**config.mk**
```make
export PLATFORM = ihp-sg13g2
export DESIGN_NAME = ps2_scancode_decoder_flat
export DESIGN_NICKNAME = d
export VERILOG_FILES = /design/src/rtl/ps2_scancode_decoder_if.sv /design/src/rtl/ps2_scancode_decoder.sv /design/src/flat_wrapper.sv
export SDC_FILE = /design/constraint.sdc
export NUM_CORES = 1
export LEC_CHECK = 0
export ABC_AREA = 1
export BUFFER_PORTS_ARGS = -buffer_cell sg13g2_buf_4
export CAP_MARGIN = 20
export CORE_MARGIN = 20
export CORE_UTILIZATION = 61
export CTS_BUF_LIST = sg13g2_buf_8
export DETAILED_ROUTE_END_ITERATION = 8
export PLACE_DENSITY = 0.79
export SYNTH_ARGS = -nofsm -noshare
export SYNTH_HDL_FRONTEND = slang
export SYNTH_SLANG_ARGS = --single-unit
```
**constraint.sdc**
```tcl
create_clock -name Clock -period 1.35 [get_ports Clock]
set_input_delay 0 -clock Clock [delete_from_list [all_inputs] [get_ports Clock]]
set_output_delay 0 -clock Clock [all_outputs]
set_load 0.1 [all_outputs]
```
**src/rtl/ps2_scancode_decoder_if.sv**
```systemverilog
`default_nettype none
// ============================================================================
// Module   : ps2_scancode_decoder_if
// Brief    : Byte-in / key-event-out bundle for the PS/2 scan-code decoder.
// Revision : 1.0  initial release
// ============================================================================
interface ps2_scancode_decoder_if;
   logic [7:0] iData;
   logic       iValid;
   logic       iRead;
   logic       oValid;
   logic [7:0] oKeyCode;
   logic       oBreak;
   logic       oExtended;
   logic [7:0] oAscii;
   logic       oShift;
   logic       oError;
   logic       oOverflow;

   modport master (
      output iData, iValid, iRead,
      input  oValid, oKeyCode, oBreak, oExtended, oAscii, oShift, oError, oOverflow
   );

   modport slave (
      input  iData, iValid, iRead,
      output oValid, oKeyCode, oBreak, oExtended, oAscii, oShift, oError, oOverflow
   );
endinterface
`default_nettype wire

```
**src/rtl/ps2_scancode_decoder.sv**
```systemverilog
`default_nettype none
// ============================================================================
// Module   : ps2_scancode_decoder
// Brief    : Tracks E0/F0 prefixes, emits key events into a FWFT event FIFO.
// Revision : 1.0  initial release
// ============================================================================
module ps2_scancode_decoder #(
   parameter int FIFO_DEPTH = 4,
   parameter int ADDR_W     = 2
) (
   input  wire                  Clock,
   input  wire                  Reset,
   ps2_scancode_decoder_if.slave bus
);

   typedef enum logic [1:0] {
      ST_IDLE     = 2'd0,
      ST_GOT_E0   = 2'd1,
      ST_GOT_F0   = 2'd2,
      ST_GOT_E0F0 = 2'd3
   } state_t;

   typedef struct packed {
      logic [7:0] code;
      logic       brk;
      logic       ext;
      logic [7:0] ascii;
   } event_t;

   localparam logic [ADDR_W:0] c_depth = (ADDR_W+1)'(FIFO_DEPTH);
   localparam logic [7:0]      c_e0    = 8'hE0;
   localparam logic [7:0]      c_f0    = 8'hF0;

   state_t            r_state, w_state_nxt;
   logic              w_emit, w_ext, w_brk, w_err;
   logic              r_lshift, r_rshift, r_error, r_overflow;
   logic              w_shift;
   event_t            w_event;
   event_t            r_mem [FIFO_DEPTH];
   logic [ADDR_W-1:0] r_wr_ptr, r_rd_ptr;
   logic [ADDR_W:0]   r_count;
   logic              w_full, w_nonempty, w_pop, w_push;

   function automatic logic [7:0] map_ascii(input logic [7:0] code, input logic shift);
      logic [7:0] a;
      a = 8'h00;
      case (code)
         8'h45: a = 8'h30;
         8'h16: a = 8'h31;
         8'h1E: a = 8'h32;
         8'h26: a = 8'h33;
         8'h25: a = 8'h34;
         8'h2E: a = 8'h35;
         8'h36: a = 8'h36;
         8'h3D: a = 8'h37;
         8'h3E: a = 8'h38;
         8'h46: a = 8'h39;
         8'h1C: a = shift ? 8'h41 : 8'h61;
         8'h32: a = shift ? 8'h42 : 8'h62;
         8'h21: a = shift ? 8'h43 : 8'h63;
         8'h23: a = shift ? 8'h44 : 8'h64;
         8'h24: a = shift ? 8'h45 : 8'h65;
         8'h2B: a = shift ? 8'h46 : 8'h66;
         8'h5A: a = 8'h0D;
         8'h29: a = 8'h20;
         8'h66: a = 8'h08;
         default: a = 8'h00;
      endcase
      return a;
   endfunction

   always_ff @(posedge Clock or negedge Reset) begin
      if (!Reset) r_state <= ST_IDLE;
      else        r_state <= w_state_nxt;
   end

   always_comb begin
      w_state_nxt = r_state;
      w_emit      = 1'b0;
      w_ext       = 1'b0;
      w_brk       = 1'b0;
      w_err       = 1'b0;
      if (bus.iValid) begin
         case (r_state)
            ST_IDLE: begin
               if (bus.iData == c_e0)      w_state_nxt = ST_GOT_E0;
               else if (bus.iData == c_f0) w_state_nxt = ST_GOT_F0;
               else if (bus.iData != 8'hAA && bus.iData != 8'hFA && bus.iData != 8'hEE)
                  w_emit = 1'b1;
            end
            ST_GOT_E0: begin
               if (bus.iData == c_f0)      w_state_nxt = ST_GOT_E0F0;
               else if (bus.iData != c_e0) begin
                  w_emit      = 1'b1;
                  w_ext       = 1'b1;
                  w_state_nxt = ST_IDLE;
               end
            end
            ST_GOT_F0: begin
               w_state_nxt = ST_IDLE;
               if (bus.iData == c_e0 || bus.iData == c_f0) w_err = 1'b1;
               else begin
                  w_emit = 1'b1;
                  w_brk  = 1'b1;
               end
            end
            default: begin
               w_state_nxt = ST_IDLE;
               if (bus.iData == c_e0 || bus.iData == c_f0) w_err = 1'b1;
               else begin
                  w_emit = 1'b1;
                  w_ext  = 1'b1;
                  w_brk  = 1'b1;
               end
            end
         endcase
      end
   end

   // ASCII is looked up with the shift state held before this edge
   assign w_shift       = r_lshift | r_rshift;
   assign w_event.code  = bus.iData;
   assign w_event.brk   = w_brk;
   assign w_event.ext   = w_ext;
   assign w_event.ascii = w_ext ? 8'h00 : map_ascii(bus.iData, w_shift);

   always_ff @(posedge Clock or negedge Reset) begin
      if (!Reset) begin
         r_lshift <= 1'b0;
         r_rshift <= 1'b0;
         r_error  <= 1'b0;
      end else begin
         r_error <= w_err;
         if (w_emit && !w_ext) begin
            if (bus.iData == 8'h12) r_lshift <= !w_brk;
            if (bus.iData == 8'h59) r_rshift <= !w_brk;
         end
      end
   end

   assign w_nonempty = (r_count != '0);
   assign w_full     = (r_count == c_depth);
   assign w_pop      = bus.iRead && w_nonempty;
   // A full FIFO still accepts a write when the head leaves on the same edge
   assign w_push     = w_emit && (!w_full || w_pop);

   always_ff @(posedge Clock) begin
      if (w_push) r_mem[r_wr_ptr] <= w_event;
   end

   always_ff @(posedge Clock or negedge Reset) begin
      if (!Reset) begin
         r_wr_ptr   <= '0;
         r_rd_ptr   <= '0;
         r_count    <= '0;
         r_overflow <= 1'b0;
      end else begin
         if (w_push) r_wr_ptr <= r_wr_ptr + 1'b1;
         if (w_pop)  r_rd_ptr <= r_rd_ptr + 1'b1;
         case ({w_push, w_pop})
            2'b10:   r_count <= r_count + 1'b1;
            2'b01:   r_count <= r_count - 1'b1;
            default: r_count <= r_count;
         endcase
         if (w_emit && !w_push) r_overflow <= 1'b1;
      end
   end

   assign bus.oValid    = w_nonempty;
   assign bus.oKeyCode  = w_nonempty ? r_mem[r_rd_ptr].code  : 8'h00;
   assign bus.oBreak    = w_nonempty ? r_mem[r_rd_ptr].brk   : 1'b0;
   assign bus.oExtended = w_nonempty ? r_mem[r_rd_ptr].ext   : 1'b0;
   assign bus.oAscii    = w_nonempty ? r_mem[r_rd_ptr].ascii : 8'h00;
   assign bus.oShift    = w_shift;
   assign bus.oError    = r_error;
   assign bus.oOverflow = r_overflow;

endmodule
`default_nettype wire

```
**src/flat_wrapper.sv**
```systemverilog
// flat-port wrapper written by rule: the top's interface ports become plain ports
module ps2_scancode_decoder_flat 
#(
   parameter int FIFO_DEPTH = 4,
   parameter int ADDR_W     = 2
)
  (Clock, Reset, bus_iData, bus_iValid, bus_iRead, bus_oValid, bus_oKeyCode, bus_oBreak, bus_oExtended, bus_oAscii, bus_oShift, bus_oError, bus_oOverflow);
  ps2_scancode_decoder_if bus_i ();
  input  wire Clock;
  input  wire Reset;
  input wire logic [$bits(bus_i.iData)-1:0] bus_iData;
  input wire logic [$bits(bus_i.iValid)-1:0] bus_iValid;
  input wire logic [$bits(bus_i.iRead)-1:0] bus_iRead;
  output wire logic [$bits(bus_i.oValid)-1:0] bus_oValid;
  output wire logic [$bits(bus_i.oKeyCode)-1:0] bus_oKeyCode;
  output wire logic [$bits(bus_i.oBreak)-1:0] bus_oBreak;
  output wire logic [$bits(bus_i.oExtended)-1:0] bus_oExtended;
  output wire logic [$bits(bus_i.oAscii)-1:0] bus_oAscii;
  output wire logic [$bits(bus_i.oShift)-1:0] bus_oShift;
  output wire logic [$bits(bus_i.oError)-1:0] bus_oError;
  output wire logic [$bits(bus_i.oOverflow)-1:0] bus_oOverflow;
  assign bus_i.iData = bus_iData;
  assign bus_i.iValid = bus_iValid;
  assign bus_i.iRead = bus_iRead;
  assign bus_oValid = bus_i.oValid;
  assign bus_oKeyCode = bus_i.oKeyCode;
  assign bus_oBreak = bus_i.oBreak;
  assign bus_oExtended = bus_i.oExtended;
  assign bus_oAscii = bus_i.oAscii;
  assign bus_oShift = bus_i.oShift;
  assign bus_oError = bus_i.oError;
  assign bus_oOverflow = bus_i.oOverflow;
  ps2_scancode_decoder #(.FIFO_DEPTH(FIFO_DEPTH), .ADDR_W(ADDR_W)) u_core (.Clock(Clock), .Reset(Reset), .bus(bus_i));
endmodule
```
==> impl_results.md, run 1 <==
* Status: finished with violations
* Failing checks: fanout limit
* Worst min path class: in2reg
* Well-tap cell count at 0
* Nets at between 700 and 800
* Fin. Hold Viols at 0
* Layout fillers at ~530
* Max incr delay on CP at between 0.3 and 0.4 ns
* Synth Warn # at 1
* Slowest library cell on the worst path: dlygate4sd3_1
* H-tree Lvls at 4
* Critical path capture point type: flip-flop
* Syn Area/Cell at 14.60 sq um
* Yosys cell types at 30
* CTS tree: done
* Mapped Area at 0.008047 sq mm
* Placer Congestion at a little under 0.5
* RSZ-0062 raised after global routing: no
* Number of max-cap violations at 0
* Post-synth top area cell: dfrbpq_1
* Critical path buffers and inverters at 4
* Grt ovf at 0
* Clock Skews at 0.002495 ns
* Peak supply drop at approximately 0.020 V
* Share of layout cells above drive strength 1 at between 10% and 20%
* CTS Root Cell: buf_8
* Fmax at 800.6 MHz
* CP required at between 1 and 1.5 ns
* TritonCTS buffer count at 17
* Max-fanout violation count at 1
* Non-filler cells, final at 710
* Worst skew pair latency at 0.23 ns
* Sequential fraction of the synthesis area at between 40% and 50%
* Row count at 29
* Placed cell areas at around 0.009 sq mm
* Final WL at 15190 microns
* First-pass GRT wire length at 24220 microns
* Die span in x at around 150 microns
* Number of buffers added on ports at 32
* Type of the worst setup path: in2reg
* Number of global-route vias before repair at 3877
* Overall Global Routing Usage at about 8.9%
* Final cycle utilization of the critical path at 92.52%
* Largest cells by area after synthesis: dfrbpq_1, o21ai_1, nand2_1
* Worst-margin pin slew at roughly 0.32 ns
* Mapped Cells at 551
* Initial drt markers at between 200 and 250
* Clock slew at reported path FFs at ~0.030 ns
* Final worst slack at 0.1010 ns
* DIE HEIGHT at roughly 150 microns
* Routed len/inst at between 20 and 25 microns
* Pre-CTS setup slack at -0.04374 ns
* Effective utilization at floorplan at about 64%
* CP arrival at approximately 1.3 ns
* Normalized max-slew margin at between 80% and 90%
* Worst hold slack at about 0.039 ns
* Placed cell count at roughly 670
* Clk buf depth at 2
* Largest net degree at the start of global routing at 17
* DRC at 0
* Leak at ~250 nW
* Vias per cell at roughly 5.6
* Post-CTS setup buffer count at 0
* Synth-to-layout area growth at 20.14%
* Most common cell in the netlist: nand2_1
* Fin area at around 0.0097 sq mm
* Top-area cell type share of the netlist area at between 40% and 50%
* Top-Level Pins at 34
* Post-route ant nets at 0
* Vias post-DR at slightly below 4000
* Final setup fails at 0
* Tmin final at between 1 and 1.5 ns
* Synth cell count leaders: nand2_1, o21ai_1, dfrbpq_1, inv_1, a21oi_1
* DP HPWL at between 10000 and 15000 microns
* DRT Pass-1 Iters at 4
* Metal2 wire length at around 8100 microns
* Post-synth top flop: dfrbpq_1
* WL Metal3 at 6499 microns
* Crit-path most repeated cell: nor2_2
* Max Fanout on Critical Path at 8
* Clock sink count at 81
* Final Max Tran Viols at 0
* Yosys reg bits at 81
* Crit path launch type: primary input
* Initial antenna violation count at 0
* Diodes inserted at 0
* CP cell instances: buf_4 -> dlygate4sd3_1 -> inv_1 -> nor2_2 -> nand3_1 -> nor2_2 -> nand2_2 -> buf_2 -> o21ai_1
* P per Cell Area at 1086 mW/mm^2
* Total core area at around 0.013 sq mm
* CP delay by family, top: buffers and inverters
* Die ar. at approximately 0.024 sq mm
* Metal4 Wirelength at around 580 microns
-- sequential cells by signal, indices dropped and copies added, names as in the netlist, 2 cells and up --
| signal | flops |
|---|---|
| u_core.r_mem | 68 |
| u_core.r_count | 3 |
| u_core.r_rd_ptr | 2 |
| u_core.r_state | 2 |
| u_core.r_wr_ptr | 2 |
-- per-stage QoR --
stage | util, % | power (mW) | setup TNS (ns)
floorplan | - | 7.776 | 0
global placement | 72.12 | 8.746 | 0
detailed placement | 72.12 | 8.832 | -0.2574
CTS | 76.92 | 10.49 | 0
global route | 77.20 | 10.96 | 0
finish | 77.20 | 10.50 | 0
-- path summary, 6_finish.rpt --
check | start | end | slack (ns) | cells past startpoint
hold / removal | bus_iRead | u_core.bus.oOverflow | 0.04 | 4
setup reg to reg | u_core.r_count[0] | u_core.r_mem[2][3] | 0.15 | 7
setup / recovery | bus_iValid | u_core.r_mem[2][3] | 0.10 | 9
min in group asynchronous | Reset | u_core.r_rd_ptr[1] | 0.35 | 2
hold reg to reg | u_core.r_mem[0][0] | u_core.r_mem[0][0] | 0.29 | 2
max in group asynchronous | Reset | u_core.r_lshift | 0.75 | 3
-- placed cells by master (no fill, tap or decap) --
| cell type | instances |
|---|---|
| a21oi_1 | 34 |
| a21oi_2 | 10 |
| a221oi_1 | 1 |
| a22oi_1 | 1 |
| and2_1 | 2 |
| buf_1 | 35 |
| buf_2 | 13 |
| buf_4 | 36 |
| buf_8 | 19 |
| dfrbpq_1 | 81 |
| dlygate4sd3_1 | 7 |
| inv_1 | 70 |
| inv_2 | 2 |
| inv_4 | 6 |
| mux2_1 | 1 |
| nand2_1 | 108 |
| nand2_2 | 13 |
| nand2b_1 | 29 |
| nand3_1 | 24 |
| nand3b_1 | 1 |
| nand4_1 | 1 |
| nor2_1 | 28 |
| nor2_2 | 6 |
| nor2b_1 | 2 |
| nor3_1 | 5 |
| nor4_1 | 3 |
| o21ai_1 | 96 |
| or3_1 | 1 |
| tiehi | 68 |
| tielo | 1 |
| xnor2_1 | 4 |
| xor2_1 | 2 |
-- power breakdown --
| part | total, mW | switching (mW) | internal (mW) |
|---|---|---|---|
| combinational | 4.32 | 2.97 | 1.34 |
| clock | 1.61 | 0.662 | 0.950 |
| sequential | 4.57 | 0.280 | 4.29 |
| total | 10.5 | 3.92 | 6.58 |
-- final cells by class --
| cell class | count | area [sq um] | share of cell area (%) |
|---|---|---|---|
| sequential | 81 | 3968 | 41.05 |
| multi-input combinational | 372 | 3280 | 33.93 |
| timing repair buffer | 93 | 1056 | 10.92 |
| tie | 69 | 500.8 | 5.180 |
| clock buffer | 17 | 401.0 | 4.148 |
| inverter | 63 | 379.2 | 3.923 |
| clock inverter | 15 | 81.65 | 0.8446 |
-- tightest hold or removal path, stage by stage --
cell and delay, ns:
buf_4 0.06, inv_1 0.04, nand3_1 0.06, o21ai_1 0.07
-- kinds of logic (layout without fill, tap and decap cells) --
kind of cell / Yosys count / count (layout) / synth area share, %
buffers and inverters: 96 / 188 / 10.55
multiplexers: 1 / 1 / 0.2255
XOR/XNOR: 6 / 6 / 1.082
other: 2 / 69 / 0.1804
AO/OA/AOI/OAI: 142 / 142 / 16.10
AND/OR/NAND/NOR: 223 / 223 / 22.55
flip-flops: 81 / 81 / 49.31
-- layer usage --
metal   share of wire [%]  global-route usage, %
Metal5                  0                      0
Metal2                 53                  22.94
Metal4                3.8                 0.5764
Metal3                 43                  13.48
-- timing repair --
action                                 4_1_cts  5_1_grt
gates cloned                                 0        0
pin swaps                                    0        3
setup endpoints to repair                   12       42
hold buffers                                 7        0
endpoints found under the hold margin       28        0
resized for setup                            2       12
Note: power is estimated with default switching activity, not from simulation.
==> run 2, diff against run 1 <==
- ABC_AREA: 1 -> default
==> impl_results.md, run 2 <==
* Most common cell in the netlist: dfrbpq_1
* Effective utilization at floorplan at 63.84%
* Top-Level Pins at 34
* Critical path capture point type: flip-flop
* Fmax at roughly 800 MHz
* CP delay by family, top: buffers and inverters
* CTS tree: done
* CP cell instances: nand2b_1 -> nor4_1 -> a221oi_1 -> buf_2 -> nand4_1 -> buf_2 -> buf_1 -> mux2_1
* Largest net degree at the start of global routing at 17
* Die ar. at between 0.02 and 0.025 sq mm
* Crit path launch type: flip-flop
* Reg2Reg Setup Slack at 0.1 ns
* Placer Congestion at just over 0.5
* Number of global-route vias before repair at between 3000 and 4000
* Number of max-cap violations at 0
* Diodes inserted at 0
* Tmin final at approximately 1.3 ns
* Initial antenna violation count at 0
* Peak supply drop at 0.01425 V
* Grt ovf at 0
* Yosys reg bits at 81
* CP arrival at between 1 and 1.5 ns
* Number of buffers added on ports at 32
* Die span in x at 154.5 microns
* Final setup fails at 0
* Clock slew at reported path FFs at 0.03 ns
* Type of the worst setup path: reg2reg
* TritonCTS buffer count at 17
* Final cycle utilization of the critical path at 92.96%
* Final WL at about 14000 microns
* DRT Pass-1 Iters at 4
* Well-tap cell count at 0
* H-tree Lvls at 4
* Commonest non-fill, non-tap cells in the layout: dfrbpq_1, tiehi, mux2_1
* Worst-margin pin slew at ~0.24 ns
* Synth-to-layout area growth at 21.95%
* Vias per cell at roughly 5.8
* Synth Warn # at 1
* Vias post-DR at roughly 3300
* Routed len/inst at around 24 microns
* Fin. Hold Viols at 0
* Total stage count of the critical path at 8
* Post-synth top area cell: dfrbpq_1
* Setup TNS at 0 ns
* Biggest register: u_core.r_mem
* Largest cells by area after synthesis: dfrbpq_1, mux2_1, mux4_1
* DP HPWL at roughly 11000 microns
* Row count at 29
* Sequential fraction of the synthesis area at about half
* Worst min path class: in2reg
* Total core area at 0.01252 sq mm
* Number of flip-flops in the largest register at 68
* RR Startpoint: u_core.r_state[0]
* CTS Root Cell: buf_8
* Synth cell count leaders: dfrbpq_1, mux2_1, nand2_1, o21ai_1, nor2b_1
* Biggest regs: u_core.r_mem x68, u_core.r_count x3
* Post-route ant nets at 0
* Critical path startpoint: u_core.r_state[0]
* DRC at 0
* Worst hold slack at around 0.05 ns
* Mapped Area at between 0.007 and 0.008 sq mm
* Post-synth top flop: dfrbpq_1
* Layout fillers at 521
* Critical path buffers and inverters at 3
* Status: finished with violations
* Cells on worst reg2reg path at 8
* Syn Area/Cell at 20.14 sq um
* Clk buf depth at 2
* Initial drt markers at 181
* Top-area cell type share of the netlist area at 49.64%
* Max Fanout on Critical Path at 6
* Slowest library cell on the worst path: dfrbpq_1
* RSZ-0062 raised after global routing: yes
* Area of the multi-input gates at around 0.0034 sq mm
* Nets at slightly below 600
* Normalized max-slew margin at just over 90%
* Max-fanout violation count at 1
* Leak at 239.2 nW
* CP required at about 1.5 ns
* Mapped Cells at between 300 and 400
* Commonest non-fill, non-tap cell in the layout: dfrbpq_1
* First-pass GRT wire length at ~22000 microns
* Share of layout cells above drive strength 1 at between 10% and 20%
* Clock Skews at 0.01257 ns
* Crit-path most repeated cell: buf_2
* Clock sink count at between 80 and 90
* Worst r2r dst: u_core.r_mem[2][6]
* Yosys cell types at 33
* Overall Global Routing Usage at around 8.3%
* P per Cell Area at between 1000 and 1500 mW/mm^2
* Failing checks: fanout limit
* Max incr delay on CP at ~0.18 ns
* Register area at a little under 0.004 sq mm
* CP endpoint: u_core.r_mem[2][6]
* DIE HEIGHT at between 150 and 200 microns
* Worst skew pair latency at about 0.23 ns
* Final Max Tran Viols at 0
## run 2: cell count changes in the layout (fill, tap and decap cells not counted), moves of 20 or more
cell      delta
mux2_1      +55
inv_1       -38
o21ai_1     -66
a21oi_1     -25
nand2b_1    -20
nand2_1     -77
## run 2: area by class of cell
type | count | share of cell area [%]
clock buffer | 17 | 4.113
clock inverter | 15 | 0.8375
inverter | 18 | 1.061
multi-input combinational | 261 | 35.34
sequential | 81 | 40.72
tie | 69 | 5.137
timing repair buffer | 117 | 12.79
## run 2: logic make-up after synthesis
kind of cell | after synthesis | share of synthesized area (%)
flops | 81 | 49.64
simple gates | 132 | 14.44
mux | 73 | 20.81
buf+inv | 53 | 7.581
other cells | 2 | 0.1816
xor+xnor | 8 | 1.453
compound gates | 48 | 5.900
## run 2: worst register-to-register path, stage by stage, from the launching register on
cell	delay, ns
dfrbpq_1	0.18
nand2b_1	0.07
nor4_1	0.04
a221oi_1	0.16
buf_2	0.14
nand4_1	0.11
buf_2	0.14
buf_1	0.13
mux2_1	0.16
## run 2: per-stage QoR
| step | worst slack (ns) | instances | instance area (sq um) | power, mW | util (%) |
|---|---|---|---|---|---|
| 2_1_floorplan | 0.03159 | 464 | 8513 | 7.342 | - |
| 3_3_place_gp | 0.06428 | 532 | 9081 | 8.038 | 72.52 |
| 3_5_place_dp | 0.03556 | 532 | 9081 | 8.135 | 72.52 |
| 4_1_cts | 0.03102 | 568 | 9629 | 9.749 | 76.89 |
| 5_1_grt | -0.009022 | 578 | 9749 | 10.18 | 77.85 |
| 6_report | 0.09507 | 578 | 9749 | 9.780 | 77.85 |
## run 2: metal layers
metal   global-route usage [%]  routed length (microns)  vias to the layer above
Metal1                       -                        -                     1753
Metal2                   20.81                     7200                     1518
Metal3                   13.44                     6288                       75
Metal4                 0.01929                      583                        0
Metal5                       0                        0                        -
## run 2: where the power goes
group	total [mW]	internal [mW]	switching, mW
Sequential	4.60	4.26	0.341
Clock	1.61	0.950	0.661
Combinational	3.57	1.73	1.83
Total	9.78	6.94	2.84
## run 2: how the worst min path moves through the flow
stage	startpoint	end	depth (start not counted)
6_report	bus_iData[3]	u_core.r_lshift	4
5_1_grt	bus_iData[3]	u_core.r_lshift	4
4_1_cts	bus_iData[3]	u_core.r_lshift	4
3_5_place_dp	bus_iValid	u_core.r_state[1]	2
3_3_place_gp	bus_iValid	u_core.r_state[1]	2
2_1_floorplan	bus_iValid	u_core.r_state[1]	1
## run 2: timing repair
item | in CTS | in global routing
setup buffers | 0 | 10
gates resized for setup | 0 | 14
endpoints found under the hold margin | 9 | 0
hold buffers | 4 | 0
setup endpoints to repair | 0 | 51
==> run 3, diff against run 2 <==
- BUFFER_PORTS_ARGS: -buffer_cell sg13g2_buf_4 -> default
- CORE_UTILIZATION: 61 -> 64
- DONT_BUFFER_PORTS: default -> 1
- PLACE_DENSITY: 0.79 -> 0.8
==> impl_results.md, run 3 (same netlist as run 2, synthesis figures left out) <==
* Number of global-route vias before repair at around 3400
* Effective utilization at floorplan at between 60 and 70%
* DRC at 0
* Number of max-cap violations at 0
* Int Pwr at 7.114 mW
* Post-route ant nets at 0
* H-tree Lvls at 4
* Cells on worst reg2reg path at 8
* Final Core Density at around four fifths
* Routed len/inst at about 26 microns
* P per Cell Area at 1039 mW/mm^2
* Net Sw Frac at ~29%
* Tmin final at roughly 1.3 ns
* Clock Skews at between 0.003 and 0.004 ns
* Synth-to-layout area growth at 20.04%
* Crit path launch type: flip-flop
* Worst r2r dst: u_core.r_mem[0][16]
* Vias post-DR at between 3000 and 4000
* Clk pwr share at between 15 and 20%
* Placed cell areas at just under 0.009 sq mm
* Final cycle utilization of the critical path at a little over nine tenths
* Largest net degree at the start of global routing at 17
* Clk buf depth at 2
* DIE HEIGHT at 151.8 microns
* Biggest regs: u_core.r_mem x68, u_core.r_count x3
* Critical path capture point type: flip-flop
* Layout fillers at between 400 and 500
* Critical path startpoint: u_core.r_state[0]
* CP arrival at ~1.4 ns
* Grt ovf at 0
* Clock sink count at 81
* Number of flip-flops in the largest register at just under 70
* Type of the worst setup path: reg2reg
* Fin area at around 0.0096 sq mm
* Critical path buffers and inverters at 3
* Non-filler cells, final at approximately 540
* Final Max Tran Viols at 0
* Row count at 28
* Commonest non-fill, non-tap cell in the layout: dfrbpq_1
* Final worst slack at a little under 0.04 ns
* Status: finished with violations
* Switch Pwr at ~2.9 mW
* CTS tree: done
* Area of the multi-input gates at ~0.0035 sq mm
* Well-tap cell count at 0
* Share of layout cells above drive strength 1 at ~14%
* Peak supply drop at around 0.012 V
* Die ar. at around 0.023 sq mm
* Max incr delay on CP at approximately 0.19 ns
* Final WL at 14280 microns
* CP delay by family, top: buffers and inverters
* RR Startpoint: u_core.r_state[0]
* Comb pwr share at 38.6%
* WL Metal3 at between 6000 and 7000 microns
* Nets at about 540
* Placed cell count at roughly 500
* Commonest non-fill, non-tap cells in the layout: dfrbpq_1, tiehi, mux2_1
* Worst-margin pin slew at between 0.4 and 0.5 ns
* Final setup fails at 0
* Pre-CTS setup slack at about 0.018 ns
* CP endpoint: u_core.r_mem[0][16]
* Leak at approximately 220 nW
* CTS Root Cell: buf_8
* Register area at about 0.0040 sq mm
* Crit-path most repeated cell: buf_2
* RSZ-0062 raised after global routing: yes
* Max Fanout on Critical Path at 4
* Total stage count of the critical path at 8
* Biggest register: u_core.r_mem
* Overall Power at ~10 mW
* CP cell instances: nand2b_1 -> nor4_1 -> a221oi_1 -> buf_2 -> nand4_1 -> buf_2 -> buf_2 -> mux2_1
* Placer Congestion at 0.4962
* Slowest library cell on the worst path: a221oi_1
* CP required at 1.46 ns
* Fmax at approximately 760 MHz
* Failing checks: fanout limit
* Initial drt markers at 170
* Total core area at between 0.01 and 0.015 sq mm
* Clock slew at reported path FFs at 0.03 ns
* Top-Level Pins at 34
* Normalized max-slew margin at 83.23%
* Initial antenna violation count at 0
* Reg2Reg Setup Slack at 0.04 ns
* DRT Pass-1 Iters at 4
* Vias per cell at approximately 6
* First-pass GRT wire length at between 20000 and 25000 microns
* Die span in x at 151.8 microns
* Diodes inserted at 0
* Worst min path class: in2reg
* Worst skew pair latency at ~0.23 ns
* Setup TNS at 0 ns
* TritonCTS buffer count at 17
* Metal4 Wirelength at between 800 and 900 microns
* Number of buffers added on ports at 0
* Fin. Hold Viols at 0
* DP HPWL at about 10000 microns
* Share of total power in sequential cells at a little under half
* Max-fanout violation count at 1
* Overall Global Routing Usage at roughly 8.6%
* Worst hold slack at roughly 0.053 ns
* Metal2 wire length at roughly 7300 microns
[run 3: repair_timing]
action | CTS | global route
setup buffers | 0 | 8
hold endpoints to repair | 46 | 0
gates resized for setup | 1 | 21
hold buffers | 13 | 0
pin swaps | 0 | 4
endpoints found under the setup margin | 4 | 67
[run 3: how the worst min path moves through the flow]
| stage | startpoint | end | slack [ns] | cells after the start |
|---|---|---|---|---|
| finish | bus_iData[5] | u_core.r_state[0] | 0.05 | 4 |
| global route | bus_iData[5] | u_core.r_state[0] | 0.05 | 4 |
| CTS | bus_iData[3] | u_core.r_state[0] | 0.04 | 4 |
| detailed placement | bus_iValid | u_core.r_state[1] | 0.09 | 1 |
| global placement | bus_iValid | u_core.r_state[1] | 0.09 | 1 |
| floorplan | bus_iValid | u_core.r_state[1] | 0.08 | 1 |
[run 3: power groups by stage]
| stage | clock network, mW | registers, mW | logic (mW) |
|---|---|---|---|
| finish | 1.60 | 4.52 | 3.85 |
| CTS | 1.62 | 4.52 | 3.76 |
| detailed placement | 0 | 4.55 | 3.70 |
| floorplan | 0 | 4.44 | 2.91 |
| global route | 1.71 | 4.57 | 4.06 |
| global placement | 0 | 4.52 | 3.63 |
[run 3: cell type report]
| class | instances | share of cell area [%] |
|---|---|---|
| Tie cell | 69 | 5.218 |
| Inverter | 18 | 1.078 |
| Timing Repair Buffer | 81 | 11.33 |
| Clock buffer | 17 | 4.178 |
| Multi-Input combinational cell | 261 | 36.00 |
| Clock inverter | 15 | 0.8508 |
| Sequential cell | 81 | 41.35 |
[run 3: worst register-to-register path, delay by kind of cell (launching register included)]
family / cells / stage delay [ns]
buf+inv: 3 / 0.41
flops: 1 / 0.18
simple gates: 3 / 0.29
mux: 1 / 0.13
compound gates: 1 / 0.19
[run 3: metal layers]
layer   part of all wire, %  vias up  GRT usage [%]
Metal1                    -     1676              -
Metal2                   51     1481          21.93
Metal3                   43      141          13.36
Metal5                 0.18        -              0
Metal4                  5.7        4              0
